<file path="src/rtl/parity_pkg.sv">
// Shared definitions for the serial parity link: receiver FSM encoding and
// the parity-mode constants also used by the 4-bit parity generator.
package parity_pkg;

    typedef enum logic [1:0] {
        IDLE   = 2'd0,
        DATA   = 2'd1,
        PARITY = 2'd2
    } state_e;

    localparam logic PAR_EVEN = 1'b0;
    localparam logic PAR_ODD  = 1'b1;

    // chk is the XOR of all data bits and the received parity bit.
    function automatic logic parity_error(input logic chk, input logic mode);
        return (mode == PAR_ODD) ? ~chk : chk;
    endfunction

endpackage

</file>
<file path="src/rtl/parity_checker_serial_if.sv">
// Bundle of the serial parity receiver's link-side and status signals.
// master = the side feeding bits, slave = the receiver.
interface parity_checker_serial_if #(
    parameter int DATA_WIDTH = 4,
    parameter int CNT_WIDTH  = 8
);
    logic                  din;
    logic                  din_valid;
    logic                  parity_mode;
    logic                  sync;
    logic                  clr_count;
    logic [DATA_WIDTH-1:0] data_out;
    logic                  data_ready;
    logic                  parity_err;
    logic [CNT_WIDTH-1:0]  err_count;

    modport master (
        output din, din_valid, parity_mode, sync, clr_count,
        input  data_out, data_ready, parity_err, err_count
    );

    modport slave (
        input  din, din_valid, parity_mode, sync, clr_count,
        output data_out, data_ready, parity_err, err_count
    );
endinterface

</file>
<file path="src/rtl/parity_checker_serial_sat_counter.sv">
// Saturating up-counter with synchronous clear; clear wins over increment.
// Reusable by any link monitor that counts events.
module sat_counter #(
    parameter int CNT_WIDTH = 8
) (
    input  logic                 clk,
    input  logic                 rst_n,
    input  logic                 inc_i,
    input  logic                 clr_i,
    output logic [CNT_WIDTH-1:0] count_o
);
    localparam logic [CNT_WIDTH-1:0] CNT_MAX = '1;

    logic [CNT_WIDTH-1:0] count_q;
    logic [CNT_WIDTH-1:0] count_d;

    // NOTE: give every always_comb output a default first so no path leaves it unassigned (latch).
    always_comb begin
        count_d = count_q;
        if (clr_i) begin
            count_d = '0;
        end else if (inc_i && (count_q != CNT_MAX)) begin
            count_d = count_q + 1'b1;
        end
    end

    // NOTE: sequential state uses non-blocking (<=) so all flops update together at the edge.
    always_ff @(posedge clk or negedge rst_n) begin
        if (!rst_n) begin
            count_q <= '0;
        end else begin
            count_q <= count_d;
        end
    end

    assign count_o = count_q;
endmodule

</file>
<file path="src/rtl/parity_checker_serial.sv">
// Receiver end of the serial parity link: deserialises LSB-first data plus a
// parity bit, checks even/odd parity and keeps a saturating error count.
module parity_checker_serial
    import parity_pkg::*;
#(
    parameter int DATA_WIDTH = 4,
    parameter int CNT_WIDTH  = 8
) (
    input  logic                    clk,
    input  logic                    rst_n,
    parity_checker_serial_if.slave  link
);
    localparam int BW = $clog2(DATA_WIDTH + 1);

    state_e                state_q;
    logic [BW-1:0]         cnt_q;
    logic [DATA_WIDTH-1:0] shift_q;
    logic [DATA_WIDTH-1:0] shift_d;
    logic [DATA_WIDTH-1:0] data_out_q;
    logic                  parity_err_q;
    logic                  data_ready_q;

    logic                  last_data_bit;
    logic                  frame_done;
    logic                  frame_err;

    // Write the incoming bit into the slot selected by the bit counter.
    always_comb begin
        shift_d = shift_q;
        for (int i = 0; i < DATA_WIDTH; i++) begin
            if (cnt_q == BW'(i)) begin
                shift_d[i] = link.din;
            end
        end
    end

    assign last_data_bit = (cnt_q == BW'(DATA_WIDTH - 1));
    assign frame_done    = (state_q == PARITY) && link.din_valid && !link.sync;
    assign frame_err     = parity_error((^shift_q) ^ link.din, link.parity_mode);

    always_ff @(posedge clk or negedge rst_n) begin
        if (!rst_n) begin
            state_q      <= IDLE;
            cnt_q        <= '0;
            shift_q      <= '0;
            data_out_q   <= '0;
            parity_err_q <= 1'b0;
            data_ready_q <= 1'b0;
        end else begin
            data_ready_q <= 1'b0;
            if (link.sync) begin
                // Resync drops the partial frame; a same-cycle bit starts a new one.
                if (link.din_valid) begin
                    state_q <= DATA;
                    cnt_q   <= BW'(1);
                    shift_q <= DATA_WIDTH'(link.din);
                end else begin
                    state_q <= IDLE;
                    cnt_q   <= '0;
                end
            end else if (link.din_valid) begin
                case (state_q)
                    IDLE: begin
                        state_q <= DATA;
                        cnt_q   <= BW'(1);
                        shift_q <= DATA_WIDTH'(link.din);
                    end
                    DATA: begin
                        shift_q <= shift_d;
                        cnt_q   <= cnt_q + 1'b1;
                        if (last_data_bit) begin
                            state_q <= PARITY;
                        end
                    end
                    PARITY: begin
                        data_out_q   <= shift_q;
                        parity_err_q <= frame_err;
                        data_ready_q <= 1'b1;
                        state_q      <= IDLE;
                        cnt_q        <= '0;
                    end
                    default: begin
                        state_q <= IDLE;
                        cnt_q   <= '0;
                    end
                endcase
            end
        end
    end

    sat_counter #(
        .CNT_WIDTH (CNT_WIDTH)
    ) u_err_cnt (
        .clk     (clk),
        .rst_n   (rst_n),
        .inc_i   (frame_done && frame_err),
        .clr_i   (link.clr_count),
        .count_o (link.err_count)
    );

    assign link.data_out   = data_out_q;
    assign link.parity_err = parity_err_q;
    assign link.data_ready = data_ready_q;
endmodule

</file>
<file path="src/flat_wrapper.sv">
// flat-port wrapper written by rule: the top's interface ports become plain ports
module parity_checker_serial_flat import parity_pkg::*;
#(
    parameter int DATA_WIDTH = 4,
    parameter int CNT_WIDTH  = 8
)
  (clk, rst_n, link_din, link_din_valid, link_parity_mode, link_sync, link_clr_count, link_data_out, link_data_ready, link_parity_err, link_err_count);
  parity_checker_serial_if #(.DATA_WIDTH(DATA_WIDTH), .CNT_WIDTH(CNT_WIDTH)) link_i ();
  input  logic clk;
  input  logic rst_n;
  input wire logic [$bits(link_i.din)-1:0] link_din;
  input wire logic [$bits(link_i.din_valid)-1:0] link_din_valid;
  input wire logic [$bits(link_i.parity_mode)-1:0] link_parity_mode;
  input wire logic [$bits(link_i.sync)-1:0] link_sync;
  input wire logic [$bits(link_i.clr_count)-1:0] link_clr_count;
  output wire logic [$bits(link_i.data_out)-1:0] link_data_out;
  output wire logic [$bits(link_i.data_ready)-1:0] link_data_ready;
  output wire logic [$bits(link_i.parity_err)-1:0] link_parity_err;
  output wire logic [$bits(link_i.err_count)-1:0] link_err_count;
  assign link_i.din = link_din;
  assign link_i.din_valid = link_din_valid;
  assign link_i.parity_mode = link_parity_mode;
  assign link_i.sync = link_sync;
  assign link_i.clr_count = link_clr_count;
  assign link_data_out = link_i.data_out;
  assign link_data_ready = link_i.data_ready;
  assign link_parity_err = link_i.parity_err;
  assign link_err_count = link_i.err_count;
  parity_checker_serial #(.DATA_WIDTH(DATA_WIDTH), .CNT_WIDTH(CNT_WIDTH)) u_core (.clk(clk), .rst_n(rst_n), .link(link_i));
endmodule
</file>
<file path="config.mk">
export PLATFORM = asap7
export DESIGN_NAME = parity_checker_serial_flat
export DESIGN_NICKNAME = d
export VERILOG_FILES = /design/src/rtl/parity_pkg.sv /design/src/rtl/parity_checker_serial_if.sv /design/src/rtl/parity_checker_serial_sat_counter.sv /design/src/rtl/parity_checker_serial.sv /design/src/flat_wrapper.sv
export SDC_FILE = /design/constraint.sdc
export NUM_CORES = 1
export LEC_CHECK = 0
export BUFFER_PORTS_ARGS = -buffer_cell BUFx4_ASAP7_75t_R
export CAP_MARGIN = 20
export CORE_ASPECT_RATIO = 1.2
export CORE_MARGIN = 3
export CORE_UTILIZATION = 61
export CORNER = TC
export DETAILED_ROUTE_END_ITERATION = 12
export GPL_ROUTABILITY_DRIVEN = 0
export HOLD_SLACK_MARGIN = 10.0
export PLACE_DENSITY = 0.93
export REMOVE_ABC_BUFFERS = 1
export SLEW_MARGIN = 20
export SYNTH_ARGS = -nofsm -noshare
export SYNTH_HDL_FRONTEND = slang
export SYNTH_SLANG_ARGS = --single-unit
</file>
<file path="constraint.sdc">
# times in ps, capacitances in fF
create_clock -name clk -period 650 [get_ports clk]
set_clock_uncertainty 15 [all_clocks]
set_input_delay 130 -clock clk [delete_from_list [all_inputs] [get_ports clk]]
set_output_delay 130 -clock clk [all_outputs]
set_load 5 [all_outputs]
</file>
==> impl_metrics.tcl, run 1 <==
set metrics [dict create \
    routed_wl_um 331 \
    num_vias 1203 \
    critPathBufInv 2 \
    fillers 126 \
    hold_start "u_core.link.parity_err$_DFFE_PN0P_" \
    yosys_warnings 1 \
    grt_pass1_wl_um 555 \
    worstSetupPathDepth 6 \
    synthToLayoutAreaGrowth_pct 24.1 \
    dr.pass1.iters 2 \
    cts_buffer_depth 2 \
    stdcell_count 211 \
    worstHoldEndpoint "u_core.link.parity_err$_DFFE_PN0P_" \
    path_max_fanout 13 \
    finalCriticalPeriod_ps 340 \
    critical_path.top_delay_family "simple AND/OR/NAND/NOR gates" \
    yosys_register_bits 23 \
    reg2regPathDepth 5 \
    syn_avg_cell_area_um2 0.146 \
    dpl.hpwl_um 274 \
    r2r_end "u_core.u_err_cnt.count_o[1]$_DFFE_PN0P_" \
    max_cap_viol_count 0 \
    layout.cells.most_common_list "INVx1, DFFASRHQNx1, TIEHIx1" \
    grt_max_degree 24 \
    ctsResizeCount 0 \
    relSlewSlack_pct 62.4 \
    dieArea_um2 132 \
    die-width_um 11.0 \
    finalHoldViolations 0 \
    post-cts-setup-buffer-count 0 \
    antenna_cells 0 \
    ios 21 \
    fmax_ghz 2.94 \
    crit_slowest_cell "AND4x1" \
    setup_violations 0 \
    synth_area_um2 18.4 \
    fin_tns_setup_ps 0 \
    status "complete, no violations" \
    hold_depth 1 \
    cts_num_sinks 23 \
    coreArea_um2 28.2 \
    crit_chain "BUFx4 -> INVx1 -> AND4x1 -> AND3x2 -> XNOR2x1 -> AND2x2" \
    ir_drop_mv 2.83 \
    cp.required_ps 668 \
    initial_core_util_pct 65.2 \
    slew_violations 0 \
    drc 0 \
    hold_buffers 0 \
    path_class "input port to flop" \
    rr_startpoint "u_core.state_q[1]$_DFFE_PN0P_" \
    synth-seq-area-share_pct 47.5 \
    clk_latency_ps 49 \
    regToRegSetupSlack_ps 327 \
    clkSlewWorstSetupHoldPaths_ps 39 \
    tightest_slew_ps 120 \
    pwr_density_cell_nw_per_um2 4620 \
    via_per_inst 5.70 \
    htreeDepth 1 \
    worstPathArrival_ps 358 \
    synth_cell_types 30 \
    dp_cells 207 \
    cp_slowest_stage_delay_ps 81 \
    grt_use_total_pct 3.16 \
    leakagePower_nw 16.1 \
    cts_buffers 3 \
    holdCritPathClass "flop to flop" \
    drive_gt1_share_pct 27.2 \
    initialDrtViolationCount 11 \
    grt_pass1_vias 1183 \
    die_h_um 12.0 \
    io_buffers 20 \
    cts_tree "built" \
    post-route-period-util_pct 52.4 \
    fp-row-count 21 \
    syn_inst 126 \
    cp-start-kind "input port" \
    hold_slack_ps 39.5 \
    drtAntennaViolNets 0 \
    grt-ovfl-total 0 \
    rsz0062_at_grt "false" \
    setup.worst_path.end_class "flop" \
    nets 177 \
    root_buffer "BUFx2" \
    wire_per_inst_um 1.57 \
]
## kinds of logic after synthesis
kind of cell              share of synthesized area, %
AOI/OAI and AO/OA                                 17.8
xor gates and xnor gates                          7.46
buffers and inverters                             6.67
DFF                                               47.5
other                                            0.238
and+or+nand+nor                                   20.4
## synth_stat cells
cell type,instances,area share (%)
AND2x2,4,1.9
AND3x1,6,2.9
AND3x2,2,1.1
AND3x4,1,1.1
AND4x1,2,1.1
AND5x1,1,0.63
AO21x1,7,3.3
AO21x2,1,0.56
AO22x1,1,0.71
AO32x1,3,1.9
AOI211x1,1,0.95
AOI21x1,3,1.9
AOI22x1,1,0.79
BUFx2,3,1.2
DFFASRHQNx1,23,47
INVx1,23,5.5
NAND2x1,6,2.9
NAND2x2,1,0.79
NOR2x1,7,3.3
NOR3x1,2,1.7
OA211x2,1,0.63
OA21x2,8,4.4
OAI21x1,4,2.5
OR2x2,2,0.95
OR3x1,3,1.4
OR4x1,1,0.56
TIEHIx1,1,0.24
XNOR2x1,6,5.7
XNOR2x2,1,0.87
XOR2x2,1,0.87
## per-stage QoR
| stage | area (um^2) | util [%] | power, mW | setup WS (ps) |
|---|---|---|---|---|
| floorplan | 19.1 | - | 0.0703 | 303 |
| global placement | 22.4 | 79.5 | 0.0830 | 263 |
| detailed placement | 22.4 | 79.5 | 0.0835 | 259 |
| CTS | 22.8 | 81.0 | 0.107 | 309 |
| global route | 22.8 | 81.0 | 0.110 | 301 |
| finish | 22.8 | 81.0 | 0.105 | 310 |
## area by class of cell
type,instances,area [um^2],area share (%)
Clock buffer,4,0.423,1.85
Inverter,23,1.01,4.41
Tie cell,23,1.01,4.41
Sequential cell,23,8.72,38.2
Timing Repair Buffer,20,2.04,8.95
Multi-Input combinational cell,76,8.38,36.8
Tap cell,42,1.22,5.37
## state kept, by name, indices dropped and copies added, names as in the netlist
signal / flops
u_core.cnt_q: 3
u_core.link.data_out: 4
u_core.link.data_ready: 1
u_core.link.parity_err: 1
u_core.shift_q: 4
u_core.state_q: 2
u_core.u_err_cnt.count_o: 8
## worst reg2reg max path: stages (launching register included)
cell	delay [ps]
DFFASRHQNx1	86
INVx1	22
AND4x1	82
AND3x2	59
XNOR2x1	24
AND2x2	23
## worst max-delay path by stage
stage	startpoint	end	slack [ps]
floorplan	link_sync	u_core.u_err_cnt.count_o[1]$_DFFE_PN0P_	303
global placement	link_sync	u_core.u_err_cnt.count_o[1]$_DFFE_PN0P_	263
detailed placement	link_sync	u_core.u_err_cnt.count_o[1]$_DFFE_PN0P_	259
CTS	u_core.u_err_cnt.count_o[1]$_DFFE_PN0P_	link_err_count[1]	309
global route	u_core.u_err_cnt.count_o[1]$_DFFE_PN0P_	link_err_count[1]	301
finish	link_sync	u_core.u_err_cnt.count_o[1]$_DFFE_PN0P_	310
## layer usage
metal | routed length (um) | vias up | share of wire (%) | GRT usage (%)
M4 | 32 | 12 | 9.7 | 1.26
M7 | 0 | - | 0 | 0
M6 | 0 | 0 | 0 | 0
M1 | - | 467 | - | -
M2 | 120 | 655 | 36 | 6.73
M3 | 171 | 69 | 52 | 6.49
M5 | 7 | 0 | 2.1 | 0.802
## power breakdown
part           internal [mW]  switching [mW]
clock network         0.0112          0.0124
registers             0.0375         0.00439
logic                 0.0179          0.0221
No activity file was read; power rests on OpenSTA's default activity.
==> inputs of run 2 (changes only) <==
--- a/config.mk
+++ b/config.mk
@@ -9,12 +9,12 @@
 export CAP_MARGIN = 20
 export CORE_ASPECT_RATIO = 1.2
 export CORE_MARGIN = 3
-export CORE_UTILIZATION = 61
+export CORE_UTILIZATION = 51
 export CORNER = TC
 export DETAILED_ROUTE_END_ITERATION = 12
 export GPL_ROUTABILITY_DRIVEN = 0
 export HOLD_SLACK_MARGIN = 10.0
-export PLACE_DENSITY = 0.93
+export PLACE_DENSITY = 0.84
 export REMOVE_ABC_BUFFERS = 1
 export SLEW_MARGIN = 20
 export SYNTH_ARGS = -nofsm -noshare
==> constraint.sdc (replaced) <==
# times in ps, capacitances in fF
create_clock -name clk -period 290 [get_ports clk]
set_clock_uncertainty 15 [all_clocks]
set_input_delay 58 -clock clk [delete_from_list [all_inputs] [get_ports clk]]
set_output_delay 58 -clock clk [all_outputs]
set_load 5 [all_outputs]
==> run 2 against run 1 <==
Net effect:
- clock power up 75%
- die area up 9.1%
- sequential share of layout area down 1.5 points
- setup slack worse by 300 ps
- critical path depth unchanged
- flip-flop and latch count unchanged
- wire length up 11%
- cell count up 7.1%
- non-clock buffer count up 11
- combinational power up 140%
- count of clock-buffer cells in the layout unchanged
- critical endpoint is now u_core.u_err_cnt.count_o[5]$_DFFE_PN0P_
- largest cell class unchanged
==> impl_metrics.tcl, run 2 (synthesis results as in run 1) <==
set metrics [dict create \
    num_vias 1280 \
    cts_tree "built" \
    clk_latency_ps 47 \
    dr.pass1.iters 4 \
    wire_per_inst_um 1.63 \
    fin_tns_setup_ps 0 \
    post-cts-setup-buffer-count 0 \
    clockPowerShare_pct 18.0 \
    grt_pass1_vias 1279 \
    critical_path.top_delay_family "XOR/XNOR gates" \
    drc 0 \
    routed_wl_um 369 \
    ios 21 \
    antenna_cells 0 \
    crit_chain "XNOR2x1 -> XNOR2x1 -> XNOR2x1 -> AND3x4 -> AND4x1 -> AO21x2" \
    status "complete, no violations" \
    wl_m3_um 207 \
    path_max_fanout 5 \
    grt_use_total_pct 3.18 \
    cp-start-kind "flop" \
    ir_drop_mv 7.92 \
    fin_util_pct 70.0 \
    die_h_um 12.6 \
    htreeDepth 1 \
    endpoint "u_core.u_err_cnt.count_o[5]$_DFFE_PN0P_" \
    finalCriticalPeriod_ps 280 \
    initialDrtViolationCount 23 \
    drtAntennaViolNets 0 \
    relSlewSlack_pct 81.5 \
    fp-row-count 23 \
    coreArea_um2 33.9 \
    dp_cells 219 \
    layout.cells.most_common_list "INVx1, DFFASRHQNx1, TIEHIx1" \
    max_cap_viol_count 0 \
    initial_core_util_pct 54.2 \
    grt_max_degree 24 \
    die-width_um 11.5 \
    fmax_ghz 3.57 \
    grt-ovfl-total 0 \
    via_per_inst 5.66 \
    seq_power_share_pct 40.2 \
    worstPathArrival_ps 299 \
    finalHoldViolations 0 \
    holdCritPathClass "input port to flop" \
    synthToLayoutAreaGrowth_pct 29.0 \
    stdcell_count 226 \
    path_class "flop to flop" \
    cts_num_sinks 23 \
    io_buffers 20 \
    combPwrFrac_pct 41.8 \
    cp.required_ps 309 \
    ctsResizeCount 0 \
    worstSetupPathDepth 6 \
    internal_power_mw 0.142 \
    reg2regPathDepth 6 \
    r2r_end "u_core.u_err_cnt.count_o[5]$_DFFE_PN0P_" \
    grt_pass1_wl_um 610 \
    drive_gt1_share_pct 31.7 \
    nets 188 \
    rsz0062_at_grt "false" \
    regToRegSetupSlack_ps 10 \
    dpl.hpwl_um 305 \
    pwr_density_cell_nw_per_um2 9680 \
    setup_violations 0 \
    wl_m2_um 117 \
    hold_slack_ps 20.5 \
    rr_startpoint "u_core.shift_q[3]$_DFFE_PN0P_" \
    dieArea_um2 144 \
    p_sw_share_pct 38.2 \
    p_switching_mw 0.0876 \
    cp_slowest_stage_delay_ps 73 \
    slew_violations 0 \
    tightest_slew_ps 59.1 \
    cts_buffers 3 \
    crit_top_cell "XNOR2x1" \
    root_buffer "BUFx2" \
    leakagePower_nw 17.5 \
    cts_buffer_depth 2 \
    post-route-period-util_pct 96.7 \
    fillers 175 \
    crit_slowest_cell "DFFASRHQNx1" \
    setup.worst_path.end_class "flop" \
    wl_m4_um 27 \
    crit_start "u_core.shift_q[3]$_DFFE_PN0P_" \
    fin_area_um2 23.7 \
    placed_area_um2 23.2 \
    clkSlewWorstSetupHoldPaths_ps 36 \
    critPathBufInv 0 \
    largest_register_ff_count 8 \
]
-- run 2: cell count changes in the layout (fill, tap and decap cells not counted), sizes merged --
cell  previous run  this run
BUF             24        35
-- run 2: metrics by stage --
stage / power, mW / setup WS [ps]
after floorplan: 0.158 / -10.5
after global placement: 0.189 / 18.1
after detailed placement: 0.191 / 14.0
after CTS: 0.233 / 8.62
after global routing: 0.240 / 0.935
final: 0.229 / 9.59
-- run 2: final cells by class --
cell class	instances	area, um^2	area share, %
inverter	23	1.01	4.24
sequential	23	8.72	36.8
multi-input combinational	76	8.38	35.4
clock buffer	4	0.292	1.23
tie	23	1.01	4.24
tap	46	1.34	5.66
timing repair buffer	31	2.96	12.5
-- run 2: timing repair --
item / in CTS / in global routing
hold buffers: 2 / 1
endpoints found under the setup margin: 0 / 0
endpoints found under the hold margin: 26 / 3
-- run 2: how the worst min path moves through the flow --
stage / endpoint / cells past startpoint / startpoint / slack, ps
finish: u_core.shift_q[0]$_DFFE_PN0P_ / 2 / link_din / 21
global route: u_core.shift_q[0]$_DFFE_PN0P_ / 2 / link_din / 18
CTS: u_core.link.parity_err$_DFFE_PN0P_ / 2 / rst_n / 10
detailed placement: u_core.u_err_cnt.count_o[7]$_DFFE_PN0P_ / 1 / u_core.u_err_cnt.count_o[7]$_DFFE_PN0P_ / 44
global placement: u_core.link.parity_err$_DFFE_PN0P_ / 1 / u_core.link.parity_err$_DFFE_PN0P_ / 42
floorplan: u_core.cnt_q[0]$_DFFE_PN0P_ / 0 / rst_n / 22
-- run 2: worst reg2reg max path, stage delays in order, from the launching register on --
cell         delay, ps
DFFASRHQNx1         73
XNOR2x1             31
XNOR2x1             28
XNOR2x1             31
AND3x4              40
AND4x1              32
AO21x2              17
-- run 2: metal layers --
layer | vias up | track usage [%] | share of wire, %
M7 | - | 0 | 0
M6 | 0 | 0 | 0
M5 | 0 | 1.14 | 4.3
M4 | 21 | 0.919 | 7.3
M3 | 74 | 7.22 | 56
M2 | 698 | 5.94 | 32
M1 | 487 | - | -
-- run 2: power groups by stage --
stage	combinational [mW]	clock (mW)	sequential, mW
global placement	0.0949	0	0.0945
detailed placement	0.0964	0	0.0950
CTS	0.0975	0.0427	0.0924
finish	0.0960	0.0412	0.0922
global route	0.102	0.0450	0.0933
floorplan	0.0625	0	0.0951
